### src/rtl/aabb_scan_sched.sv
// ---------------------------------------------------------------------------
// aabb_scan_sched
//   Sweeps one ray against a list of boxes held in an external box RAM.
//   Issues one box per cycle into a pipelined AABB slab-test unit, collects
//   the in-order results, and reports the nearest hit: the smallest signed
//   tmin among results with ray_hit=1. On equal tmin the lower index wins.
//
// Packed layouts:
//   Ray         : RAY_W  = 6*WIDTH bits  {origin xyz, direction xyz}
//   AABB        : AABB_W = 6*WIDTH + COLOR_W bits {min xyz, max xyz, colour}
//   AABB_result : {box[AABB_W], ray_hit[1], tmin[WIDTH]}
//
// Ports:
//   clk, reset          clock, synchronous active-high reset
//   ray_valid/ray_ready upstream handshake; ray_in, box_count sampled on it
//   box_rd_en/box_addr  box RAM read port; box_rd_data valid 1 cycle later
//   aabb_start/ray/box  issue port to the AABB unit
//   aabb_result/valid   results from the AABB unit, one per issue, in order
//   res_valid/res_ready downstream handshake for the final result
//   res_hit/tmin/box/idx  nearest-hit result (tmin=MAX when no hit)
//   busy                scheduler not idle
//   err                 sticky: result arrived with none outstanding
// ---------------------------------------------------------------------------
module aabb_scan_sched #(
    parameter int unsigned     WIDTH   = 16,
    parameter int unsigned     Q_BITS  = 8,
    parameter logic [WIDTH-1:0] MAX    = 16'h7FFF,
    parameter int unsigned     ADDR_W  = 6,
    parameter int unsigned     COLOR_W = 24
) (
    input  logic                          clk,
    input  logic                          reset,
    input  logic                          ray_valid,
    output logic                          ray_ready,
    input  logic [6*WIDTH-1:0]            ray_in,
    input  logic [ADDR_W:0]               box_count,
    output logic                          box_rd_en,
    output logic [ADDR_W-1:0]             box_addr,
    input  logic [6*WIDTH+COLOR_W-1:0]    box_rd_data,
    output logic                          aabb_start,
    output logic [6*WIDTH-1:0]            aabb_ray,
    output logic [6*WIDTH+COLOR_W-1:0]    aabb_box,
    input  logic [7*WIDTH+COLOR_W:0]      aabb_result,
    input  logic                          aabb_valid,
    output logic                          res_valid,
    input  logic                          res_ready,
    output logic                          res_hit,
    output logic [WIDTH-1:0]              res_tmin,
    output logic [6*WIDTH+COLOR_W-1:0]    res_box,
    output logic [ADDR_W-1:0]             res_idx,
    output logic                          busy,
    output logic                          err
);

    localparam int unsigned RAY_W  = 6 * WIDTH;
    localparam int unsigned AABB_W = 6 * WIDTH + COLOR_W;
    localparam logic [ADDR_W:0] CNT_ONE = 1;

    // Fixed-point format sanity; Q_BITS carries no arithmetic here.
    if (Q_BITS > WIDTH) begin : g_qbits_check
        $error("aabb_scan_sched: Q_BITS must not exceed WIDTH");
    end

    typedef enum logic [1:0] {IDLE, ISSUE, DRAIN, DONE} state_t;

    state_t              r_state, w_next;
    logic [ADDR_W:0]     r_n, r_rd_ptr, r_rcv_cnt;
    logic [RAY_W-1:0]    r_ray;
    logic                r_start;
    logic                r_best_hit;
    logic [WIDTH-1:0]    r_best_tmin;
    logic [AABB_W-1:0]   r_best_box;
    logic [ADDR_W-1:0]   r_best_idx;
    logic                r_err;

    logic [AABB_W-1:0]   w_res_box;
    logic                w_res_hit;
    logic [WIDTH-1:0]    w_res_tmin;
    logic                w_accept, w_rcv_ok, w_update;
    logic [ADDR_W:0]     w_rcv_next;

    assign {w_res_box, w_res_hit, w_res_tmin} = aabb_result;

    assign w_accept = ray_valid && (r_state == IDLE);

    // A result is only collected while a scan is live and still owes results;
    // anything else is flagged as unexpected and dropped.
    assign w_rcv_ok   = aabb_valid && (r_rcv_cnt < r_n) &&
                        (r_state != IDLE) && (r_state != DONE);
    assign w_rcv_next = w_rcv_ok ? (r_rcv_cnt + CNT_ONE) : r_rcv_cnt;
    // Strict less-than keeps the earlier index on a tie.
    assign w_update   = w_rcv_ok && w_res_hit &&
                        (!r_best_hit || ($signed(w_res_tmin) < $signed(r_best_tmin)));

    always_ff @(posedge clk) begin
        if (reset) r_state <= IDLE;
        else       r_state <= w_next;
    end

    always_comb begin
        w_next    = r_state;
        ray_ready = 1'b0;
        box_rd_en = 1'b0;
        busy      = 1'b1;
        case (r_state)
            IDLE: begin
                ray_ready = 1'b1;
                busy      = 1'b0;
                if (ray_valid) w_next = (box_count != '0) ? ISSUE : DONE;
            end
            ISSUE: begin
                box_rd_en = 1'b1;
                if (r_rd_ptr == r_n - CNT_ONE) w_next = DRAIN;
            end
            DRAIN: begin
                if (w_rcv_next == r_n) w_next = DONE;
            end
            DONE: begin
                if (res_ready) w_next = IDLE;
            end
            default: w_next = IDLE;
        endcase
    end

    always_ff @(posedge clk) begin
        if (reset) begin
            r_n         <= '0;
            r_rd_ptr    <= '0;
            r_rcv_cnt   <= '0;
            r_ray       <= '0;
            r_start     <= 1'b0;
            r_best_hit  <= 1'b0;
            r_best_tmin <= '0;
            r_best_box  <= '0;
            r_best_idx  <= '0;
            r_err       <= 1'b0;
        end else begin
            // RAM data lands one cycle after the read, so the start strobe
            // is the read strobe delayed by one.
            r_start <= box_rd_en;
            if (w_accept) begin
                r_ray       <= ray_in;
                r_n         <= box_count;
                r_rd_ptr    <= '0;
                r_rcv_cnt   <= '0;
                r_best_hit  <= 1'b0;
                r_best_tmin <= MAX;
                r_best_box  <= '0;
                r_best_idx  <= '0;
            end else begin
                if (box_rd_en) r_rd_ptr  <= r_rd_ptr + CNT_ONE;
                if (w_rcv_ok)  r_rcv_cnt <= r_rcv_cnt + CNT_ONE;
                if (w_update) begin
                    r_best_hit  <= 1'b1;
                    r_best_tmin <= w_res_tmin;
                    r_best_box  <= w_res_box;
                    r_best_idx  <= r_rcv_cnt[ADDR_W-1:0];
                end
            end
            if (aabb_valid && !w_rcv_ok) r_err <= 1'b1;
        end
    end

    assign box_addr   = r_rd_ptr[ADDR_W-1:0];
    assign aabb_start = r_start;
    assign aabb_ray   = r_ray;
    assign aabb_box   = box_rd_data;
    assign res_valid  = (r_state == DONE);
    assign res_hit    = r_best_hit;
    assign res_tmin   = r_best_tmin;
    assign res_box    = r_best_box;
    assign res_idx    = r_best_idx;
    assign err        = r_err;

endmodule

### config.mk
export PLATFORM = asap7
export DESIGN_NAME = aabb_scan_sched
export DESIGN_NICKNAME = d
export VERILOG_FILES = /design/src/rtl/aabb_scan_sched.sv
export SDC_FILE = /design/constraint.sdc
export NUM_CORES = 1
export LEC_CHECK = 0
export BUFFER_PORTS_ARGS = -buffer_cell BUFx2_ASAP7_75t_R
export CAP_MARGIN = 25
export CORE_AREA = 1.2 1.2 24.3 24.5
export CORNER = TC
export DETAILED_ROUTE_END_ITERATION = 10
export DIE_AREA = 0 0 25.5 25.7
export SETUP_SLACK_MARGIN = 15.0
export SLEW_MARGIN = 10
export SYNTH_ARGS = -nofsm -noshare
export SYNTH_HDL_FRONTEND = slang
export SYNTH_SLANG_ARGS = --single-unit
### constraint.sdc
# times in ps, capacitances in fF
create_clock -name clk -period 690 [get_ports clk]
set_clock_uncertainty 5 [all_clocks]
set_input_delay 34.5 -clock clk [delete_from_list [all_inputs] [get_ports clk]]
set_output_delay 34.5 -clock clk [all_outputs]
set_load 2 [all_outputs]
==> results of run 1 <==
cells by family after synthesis:
logic type      Yosys count  share of synthesized area (%)
buf+inv                 516                          17.01
simple gates            235                          11.79
fa+ha+maj                 3                         0.2226
compound gates          412                          25.17
flops                   264                          43.52
xor+xnor                 25                          2.292
how the worst min path moves through the flow:
stage / endpoint / slack (ps) / cells past startpoint
floorplan: r_state[0]$_SDFFE_PP0P_ / 24 / 1
global placement: r_state[0]$_SDFFE_PP0P_ / 52 / 2
detailed placement: r_state[0]$_SDFFE_PP0P_ / 52 / 2
CTS: res_box[16]$_SDFFE_PP0P_ / -29 / 2
global route: aabb_ray[74]$_SDFFE_PP0P_ / 0.1 / 4
finish: res_tmin[1]$_SDFFE_PP0P_ / 5 / 4
power by group:
part	leakage, nW	switching [mW]	internal [mW]
clock	10.2	0.170	0.193
combinational	166	0.318	0.382
sequential	58.8	0.0411	0.601
total	235	0.529	1.18
area by class of cell:
class | instances | area [um2] | area share, %
inverters | 284 | 12.48 | 5.120
repair buffers | 985 | 72.65 | 29.80
flip-flops and latches | 264 | 76.98 | 31.58
clock buffers | 25 | 6.299 | 2.584
well taps | 170 | 4.957 | 2.034
multi-input cells | 675 | 69.82 | 28.64
clock inverters | 3 | 0.5686 | 0.2333
worst reg2reg max path: stages, from the launching register on:
cell	delay, ps
DFFHQNx1	64
XOR2x2	35
OA211x2	38
AO221x1	33
AOI22x1	15
AO221x2	85
NAND2x1	31
BUFx6f	38
OA211x2	307
registers in the layout (all words and copies together), names as in the netlist:
signal,flops
res_idx,6
res_tmin,16
err,1
r_state,2
res_hit,1
r_rcv_cnt,7
aabb_start,1
aabb_ray,96
r_rd_ptr,7
res_box,120
r_n,7
timing repair:
action	CTS	global route
hold endpoints to repair	243	57
gates resized for setup	0	0
hold buffers	386	94
setup buffers	0	0
Yosys cell counts, types with 3 or more instances:
library cell  instances
OR3x1                24
DFFHQNx1            264
AND3x1               46
BUFx6f                7
OAI21x1               5
AO221x1               3
OA22x2                5
BUFx4f                3
NAND2x1              18
INVx1               281
AND2x2               16
AO21x1              138
OR4x1                 4
INVx2                 3
BUFx2               218
AOI22x1               3
MAJx2                 3
OR2x2               111
NOR2x1               10
OA211x2             242
OA21x2                6
BUFx3                 4
XOR2x2                8
XNOR2x2              14
metal layers:
metal,share of wire (%),track usage [%],routed length [um],vias up
M6,1.3,1.382,73,0
M7,0,0,0,-
M2,35,19.68,1882,8076
M1,-,-,-,6167
M3,42,16.28,2246,1263
M5,5.1,2.723,274,120
M4,17,5.969,935,365
stage by stage:
| stage | power (mW) | instances | setup slack, ps |
|---|---|---|---|
| after floorplan | 1.178 | 1455 | 328.8 |
| after global placement | 1.301 | 1897 | 201.5 |
| after detailed placement | 1.304 | 1897 | 193.1 |
| after CTS | 1.697 | 2311 | 196.2 |
| after global routing | 1.761 | 2406 | 120.8 |
| final | 1.705 | 2406 | 27.49 |
==> impl_metrics.py, run 1 <==
metrics = {
    "floorplanning": {
        "ios": 736,
        "initial_core_util_pct": 33.42,
        "core_area_um2": 529.2,
        "rows": 85,
        "die_area_um2": 655.4,
        "die_h_um": 25.70,
        "die_w_um": 25.50,
    },
    "critical_path": {
        "rr_endpoint": "res_box[12]$_SDFFE_PP0P_",
        "cp_cell_sequence": "XOR2x2 > OA211x2 > AO221x1 > AOI22x1 > AO221x2 > NAND2x1 > BUFx6f > OA211x2",
        "cp.depth": 8,
        "cp_common_cell": "OA211x2",
        "ff2ff_path_depth": 8,
        "crit_path_end": "res_box[12]$_SDFFE_PP0P_",
        "crit_path_end_kind": "flip-flop",
        "crit_path_start": "res_tmin[12]$_SDFFE_PP0P_",
        "crit_path_start_kind": "flip-flop",
        "cp_max_fo": 157,
        "r2r_setup_slack_ps": 27,
        "path_class": "flip-flop to flip-flop",
        "crit_family": "compound AO/OA/AOI/OAI gates",
        "crit_path_top_delay_cell": "OA211x2",
        "max_stage_delay_ps": 124,
        "r2r-start": "res_tmin[12]$_SDFFE_PP0P_",
        "crit_buf_inv": 1,
        "critPathArrivalTime_ps": 732,
        "cp.required_ps": 760,
    },
    "clock_network": {
        "numClockSinks": 264,
        "cts_tree": "done",
        "numCtsBuffers": 17,
        "cts.reportedPaths.clkPinSlew_ps": 17,
        "clkLatencyLatePin_ps": 89,
        "root_buffer": "BUFx8",
        "htree_levels": 1,
        "clockBufferDepth": 3,
    },
    "timing": {
        "setup-tns-final_ps": 0,
        "clock.fmax_mhz": 1509,
        "whs_ps": 4.963,
        "max_slew.worst_pin.slew_ps": 593.7,
        "fin_crit_sh_pct": 96.02,
        "setup_viol": 0,
        "hold_viol_final": 0,
        "drv_slew": 116,
        "rsz0062_at_grt": "no",
        "max-slew-margin-rel_pct": -85.52,
        "fin_crit_ps": 662.5,
    },
    "global_routing": {
        "grt_pass1_vias": 14571,
        "grt_max_degree": 158,
        "grt_pass1_wl_mm": 7.900,
        "overflow": 0,
        "track_usage_pct": 9.180,
    },
    "finish": {
        "fin_area_um2": 243.8,
        "n_fill_cell": 2447,
        "syn2layout_area_growth_pct": 37.82,
        "final_nets": 2592,
        "diodes": 0,
        "final_common_cell": "BUFx2",
        "drive_gt1_share_pct": 63.86,
        "fin_util_pct": 46.06,
        "final_cell_mix": "975 x BUFx2, 280 x INVx1, 264 x DFFHQNx1, 242 x OA211x2, 138 x AO21x1",
    },
    "yosys": {
        "avgSynthCellArea_um2": 0.1216,
        "yosysWarnings": 1,
        "async_reset_ff_share_pct": 0,
        "synth_top_area_share_pct": 43.52,
        "syn-num-nets": 1820,
        "synth_seq_area_share_pct": 43.52,
        "syn_inst": 1455,
        "synthesis.area_um2": 176.9,
        "yosysTopAreaCell": "DFFHQNx1",
        "synth-seq-cells": 264,
        "synthFlopType": "DFFHQNx1",
        "synthTopCellsByArea": "DFFHQNx1 44%, OA211x2 16%, BUFx2 9.0%",
        "ys_types": 38,
    },
    "run_status": {
        "violations": "slew limit",
        "status": "complete, but fails checks",
    },
    "job": {
        "cap_violations": 0,
    },
    "place": {
        "post_dp_cell_area_um2": 201.5,
        "dp_hpwl_mm": 3.602,
        "io_buffer_count": 495,
        "place_congestion": 0.5748,
    },
    "detailed_routing": {
        "drt_iter0_markers": 325,
        "wire_per_inst_um": 2.249,
        "final_antenna_net_count": 0,
        "route.detailed.drc": 0,
        "avgViaCountPerCell": 6.646,
        "wirelength_mm": 5.412,
        "dr.pass1.iters": 4,
        "vias": 15991,
    },
    "power_and_ir_drop": {
        "p_per_area_mw_per_mm2": 6996,
        "power.leakage_nw": 234.6,
        "peakVddDrop_uv": 2257,
    },
    "min_path": {
        "hold_path_class": "input port to flip-flop",
        "min_from": "aabb_result[1]",
    },
}
(Power assumes the default switching activity.)
==> run 2, diff against run 1 <==
Settings changed: ABC_AREA from default to 1, PLACE_DENSITY from default to 0.65.
==> run 2 against run 1 <==
  * The flow now finishes without violations
  * Maximum frequency rose by 20%
  * Non-clock buffer count rose by 234
  * Sequential cell count did not move
  * Utilization rose by 5.9 points
  * Sequential share of layout area fell by 3.6 points
  * Sequential power rose by 5.6%
  * Critical path type unchanged
  * Critical endpoint is now aabb_ray[84]$_SDFFE_PP0P_
  * Largest power group unchanged
  * Highest routed layer unchanged
==> impl_metrics.py, run 2 <==
metrics = {
    "detailed_routing": {
        "wire_per_inst_um": 2.076,
        "vias": 17955,
        "dr.pass1.iters": 4,
        "wl_m3_mm": 2.671,
        "drt_iter0_markers": 270,
        "wl_m4_um": 958,
        "final_antenna_net_count": 0,
        "wl_m2_mm": 1.891,
        "route.detailed.drc": 0,
        "avgViaCountPerCell": 6.313,
        "wirelength_mm": 5.904,
    },
    "critical_path": {
        "critPathArrivalTime_ps": 629,
        "rr_endpoint": "aabb_ray[84]$_SDFFE_PP0P_",
        "crit_path_start_kind": "flip-flop",
        "r2r_setup_slack_ps": 136,
        "crit_path_end": "aabb_ray[84]$_SDFFE_PP0P_",
        "crit_path_end_kind": "flip-flop",
        "ff2ff_path_depth": 6,
        "path_class": "flip-flop to flip-flop",
        "cp.required_ps": 765,
        "crit_path_start": "r_state[0]$_SDFFE_PP0P_",
        "cp_max_fo": 115,
        "r2r-start": "r_state[0]$_SDFFE_PP0P_",
    },
    "clock_network": {
        "root_buffer": "BUFx8",
        "clkLatencyLatePin_ps": 87,
        "cts_tree": "done",
        "numClockSinks": 264,
        "clockBufferDepth": 3,
        "cts.reportedPaths.clkPinSlew_ps": 19,
        "numCtsBuffers": 17,
        "cts_resized": 0,
        "htree_levels": 1,
        "postCtsSetupBuffers": 0,
    },
    "yosys": {
        "syn_inst": 1648,
        "synth-seq-cells": 264,
        "synthesis.area_um2": 192.2,
        "synth_commonest_cells": "411 x INVx1, 264 x DFFHQNx1, 219 x OA21x2",
        "async_reset_ff_share_pct": 0,
        "avgSynthCellArea_um2": 0.1166,
        "yosysTopAreaCell": "DFFHQNx1",
        "ys_types": 34,
        "synthFlopType": "DFFHQNx1",
        "synthTopCellsByArea": "DFFHQNx1 40%, OA21x2 12%, AOI21x1 11%",
        "syn-num-nets": 2013,
        "synth_most_common_cell": "INVx1",
        "yosysWarnings": 1,
        "synth_top_area_share_pct": 40.06,
        "synth_seq_area_share_pct": 40.06,
    },
    "place": {
        "place_inst": 2104,
        "dp_hpwl_mm": 3.767,
        "io_buffer_count": 495,
        "place_congestion": 0.5842,
    },
    "timing": {
        "fin_crit_sh_pct": 80.31,
        "setup-tns-final_ps": 0,
        "max-slew-margin-rel_pct": 16.03,
        "whs_ps": 3.576,
        "clock.fmax_mhz": 1805,
        "rsz0062_at_grt": "no",
        "hold_viol_final": 0,
        "fin_crit_ps": 554.1,
        "max_slew.worst_pin.slew_ps": 268.7,
        "drv_slew": 0,
        "setup_viol": 0,
    },
    "power_and_ir_drop": {
        "p_per_area_mw_per_mm2": 7046,
        "power.switching_fraction_pct": 35.36,
        "internal_power_mw": 1.252,
        "peakVddDrop_uv": 2661,
        "seqPwrFrac_pct": 35.0,
        "clkPwrFrac_pct": 19.6,
        "p_sw_mw": 0.6849,
        "p_comb_share_pct": 45.4,
        "power.leakage_nw": 258.9,
    },
    "run_status": {
        "status": "finished, final reports clean",
    },
    "global_routing": {
        "grt_pass1_vias": 15959,
        "grt_pass1_wl_mm": 8.291,
        "track_usage_pct": 9.604,
        "overflow": 0,
        "grt_max_degree": 132,
    },
    "finish": {
        "ff_latch_area_um2": 76.98,
        "fin_util_pct": 51.94,
        "drive_gt1_share_pct": 57.11,
        "multi_input_area_um2": 77.07,
        "final_common_cell": "BUFx2",
        "largest_reg_flops": 120,
        "final_nets": 3029,
        "syn2layout_area_growth_pct": 43.02,
        "final_cell_mix": "1207 x BUFx2, 408 x INVx1, 264 x DFFHQNx1, 219 x OA21x2, 178 x AOI21x1",
        "n_fill_cell": 2333,
        "diodes": 0,
        "final_cells": 2844,
    },
    "min_path": {
        "hold_path_class": "input port to flip-flop",
        "min_from": "reset",
    },
    "floorplanning": {
        "rows": 85,
        "initial_core_util_pct": 36.32,
        "ios": 736,
        "die_w_um": 25.50,
        "core_area_um2": 529.2,
        "die_h_um": 25.70,
        "die_area_um2": 655.4,
    },
    "job": {
        "cap_violations": 0,
    },
}
run 2: changes by cell type in the layout (fill, tap and decap cells not counted), sizes merged, moves of 48 or more:
| cell | change |
|---|---|
| AOI21 | +177 |
| BUF | +235 |
| INV | +137 |
| NAND2 | +48 |
| OA21 | +213 |
| OA211 | -240 |
| OR2 | -109 |
run 2: through the flow:
stage	power [mW]	cell area (um2)	worst slack, ps
final	1.937	274.9	135.9
after global routing	1.998	274.9	127.7
after CTS	1.869	253.9	188.4
after detailed placement	1.443	215.5	193.0
after global placement	1.436	215.3	196.7
after floorplan	1.320	192.2	329.5
run 2: cells by family after synthesis:
| family | count (synthesis) | share of synthesized area [%] |
|---|---|---|
| xor gates and xnor gates | 19 | 1.586 |
| AOI/OAI and AO/OA | 566 | 30.89 |
| buffers and inverters | 642 | 19.84 |
| and+or+nand+nor | 152 | 7.291 |
| adders and majority gates | 5 | 0.3414 |
| DFF | 264 | 40.06 |
run 2: final cells by class:
class / count / area share [%]
timing repair buffer: 1219 / 32.77
clock inverter: 3 / 0.1220
tap: 170 / 1.804
inverter: 420 / 6.790
sequential: 264 / 28.01
clock buffer: 26 / 2.472
multi-input combinational: 742 / 28.04
run 2: how the worst min path moves through the flow:
stage	slack [ps]	to	cells after the start
3_5_place_dp	52	res_box[99]$_SDFFE_PP0P_	3
3_3_place_gp	52	res_box[6]$_SDFFE_PP0P_	3
4_1_cts	-39	res_box[10]$_SDFFE_PP0P_	3
2_1_floorplan	34	res_box[119]$_SDFFE_PP0P_	2
5_1_grt	0.5	res_box[67]$_SDFFE_PP0P_	5
6_report	4	aabb_start$_SDFF_PP0_	2
run 2: power groups by stage:
stage	Sequential [mW]	Combinational, mW	Clock [mW]
4_1_cts	0.676	0.811	0.382
3_5_place_dp	0.692	0.751	0
5_1_grt	0.682	0.920	0.395
2_1_floorplan	0.674	0.646	0
6_report	0.678	0.880	0.379
3_3_place_gp	0.691	0.745	0
run 2: worst max-delay path: stages, from the launching register on:
cell and delay (ps):
DFFHQNx1 84, AND3x1 44, BUFx6f 58, INVx3 106, BUFx6f 72, OA21x2 38, BUFx2 19
run 2: timing repair:
action,in CTS,in global routing
endpoints found under the setup margin,0,0
hold buffers,429,281
endpoints found under the hold margin,242,99
run 2: per-layer routing:
| layer | share of wire [%] | track usage, % |
|---|---|---|
| M7 | 0 | 0 |
| M6 | 0.90 | 1.067 |
| M5 | 5.6 | 3.274 |
| M4 | 16 | 5.804 |
| M3 | 45 | 18.34 |
| M2 | 32 | 19.23 |
==> run 3, diff against run 2 <==
Settings changed: CORE_AREA 1.2 1.2 24.3 24.5 to 1.2 1.2 23.9 24.1, DIE_AREA 0 0 25.5 25.7 to 0 0 25.1 25.3, PLACE_DENSITY 0.65 to 0.67.
Clock period 690 ps to 520 ps, I/O delays scaled along.
==> run 3 against run 2 <==
  * The flow now finishes with violations (hold timing, slew limit, setup timing)
  * Sequential power grew 32%
  * Hold slack lost 5.6 ps
  * Maximum frequency grew 5.8%
  * Critical path type unchanged
  * Critical endpoint is now res_box[111]$_SDFFE_PP0P_
  * Highest routed layer is now M7
==> impl_metrics.py, run 3 (synthesis results as in run 2) <==
metrics = {
    "critical_path": {
        "cp_cell_sequence": "INVx1 > OAI22x1 > NOR2x1 > OAI21x1 > AOI21x1 > AND2x4 > NAND2x2 > BUFx6f > BUFx24 > AO21x1 > AOI21x1 > BUFx2",
        "crit_path_top_delay_cell": "DFFHQNx1",
        "cp_common_cell": "AOI21x1",
        "crit_path_end_kind": "flip-flop",
        "cp.required_ps": 584,
        "critPathArrivalTime_ps": 588,
        "crit_path_start": "r_n[1]$_SDFFE_PP0P_",
        "crit_path_start_kind": "flip-flop",
        "path_class": "flip-flop to flip-flop",
        "cp_max_fo": 78,
        "r2r-start": "r_n[1]$_SDFFE_PP0P_",
        "crit_buf_inv": 4,
        "crit_family": "buffers and inverters",
        "max_stage_delay_ps": 82,
    },
    "clock_network": {
        "postCtsSetupBuffers": 0,
        "numClockSinks": 264,
        "clkLatencyLatePin_ps": 87,
        "root_buffer": "BUFx8",
        "clockBufferDepth": 3,
        "cts.reportedPaths.clkPinSlew_ps": 16,
        "htree_levels": 1,
        "numCtsBuffers": 17,
        "cts_tree": "done",
        "cts_resized": 0,
    },
    "timing": {
        "max-slew-margin-rel_pct": -19.85,
        "hold_viol_final": 1,
        "whs_ps": -1.987,
        "fin_crit_sh_pct": 100.7,
        "rsz0062_at_grt": "no",
        "layout_setup_ws_ps": -3.878,
        "setup_viol": 6,
        "clock.fmax_mhz": 1909,
        "drv_slew": 53,
        "fin_crit_ps": 523.9,
        "max_slew.worst_pin.slew_ps": 383.5,
    },
    "finish": {
        "fin_util_pct": 54.65,
        "final_cell_mix": "1285 x BUFx2, 408 x INVx1, 264 x DFFHQNx1, 219 x OA21x2, 178 x AOI21x1",
        "syn2layout_area_growth_pct": 45.91,
        "fin_area_um2": 280.4,
        "final_nets": 3112,
        "drive_gt1_share_pct": 58.38,
        "diodes": 0,
        "largest_reg_flops": 120,
        "final_cells": 2924,
        "final_common_cell": "BUFx2",
        "n_fill_cell": 2170,
    },
    "floorplanning": {
        "initial_core_util_pct": 37.45,
        "ios": 736,
        "die_area_um2": 635.0,
        "die_h_um": 25.30,
        "die_w_um": 25.10,
        "core_area_um2": 513.2,
        "rows": 84,
    },
    "global_routing": {
        "grt_pass1_wl_mm": 8.242,
        "grt_max_degree": 132,
        "track_usage_pct": 9.848,
        "grt_pass1_vias": 15960,
        "overflow": 0,
    },
    "place": {
        "io_buffer_count": 495,
        "place_congestion": 0.5916,
        "dp_slack_ps": 83.31,
        "post_dp_cell_area_um2": 215.8,
        "dp_hpwl_mm": 3.741,
        "place_inst": 2106,
    },
    "power_and_ir_drop": {
        "p_per_area_mw_per_mm2": 9235,
        "power.leakage_nw": 267.5,
        "peakVddDrop_uv": 3314,
    },
    "run_status": {
        "violations": "hold timing, slew limit, setup timing",
        "status": "complete, but fails checks",
    },
    "detailed_routing": {
        "dr.pass1.iters": 4,
        "wirelength_mm": 6.083,
        "drt_iter0_markers": 239,
        "avgViaCountPerCell": 6.336,
        "route.detailed.drc": 0,
        "wire_per_inst_um": 2.080,
        "final_antenna_net_count": 0,
        "vias": 18526,
    },
    "min_path": {
        "hold_path_class": "input port to flip-flop",
        "min_from": "reset",
    },
    "job": {
        "cap_violations": 0,
    },
}
run 3: cell types whose count changed in the layout (fill, tap and decap cells not counted):
cell    change
INVx3       +1
INVx6       -1
BUFx2      +78
BUFx3       +3
BUFx4f      -1
BUFx6f      +2
BUFx24      -2
BUFx10      +2
run 3: where the power goes:
part	total, mW	switching (mW)	internal [mW]	leakage [nW]
combinational	1.22	0.625	0.591	199
clock	0.476	0.219	0.257	10.1
sequential	0.897	0.0739	0.824	58.8
run 3: final cells by class:
class	count	area, um2	share of cell area, %
clock buffer	25	6.342	2.262
clock inverter	3	0.2916	0.1040
inverter	420	18.66	6.655
multi-input combinational	742	77.07	27.48
sequential	264	76.98	27.45
tap	168	4.899	1.747
timing repair buffer	1302	96.17	34.30
run 3: final timing paths:
path	endpoint	slack, ps	depth (start not counted)
setup reg to reg	res_box[111]$_SDFFE_PP0P_	-4	12
hold / removal	aabb_start$_SDFF_PP0_	-2	2
setup / recovery	res_box[111]$_SDFFE_PP0P_	-4	12
hold reg to reg	res_box[73]$_SDFFE_PP0P_	61	2
run 3: per-stage QoR:
step                      power (mW)  TNS (ps)
after floorplan                1.751         0
after global placement         1.909         0
after detailed placement       1.918         0
after CTS                      2.467         0
after global routing           2.664         0
final                          2.590    -18.91
run 3: repair_timing:
item | CTS | global route
endpoints found under the hold margin | 244 | 120
hold buffers | 428 | 361
endpoints found under the setup margin | 0 | 0
run 3: layer usage:
metal / global-route usage (%) / share of wire, % / wire length [um] / vias to the layer above
M7: 0.06166 / 0.066 / 4 / -
M6: 1.372 / 1.2 / 75 / 12
M5: 3.168 / 4.8 / 291 / 120
M4: 6.013 / 15 / 910 / 406
M3: 18.69 / 47 / 2860 / 1441
M2: 19.71 / 32 / 1940 / 9425
M1: - / - / - / 7122
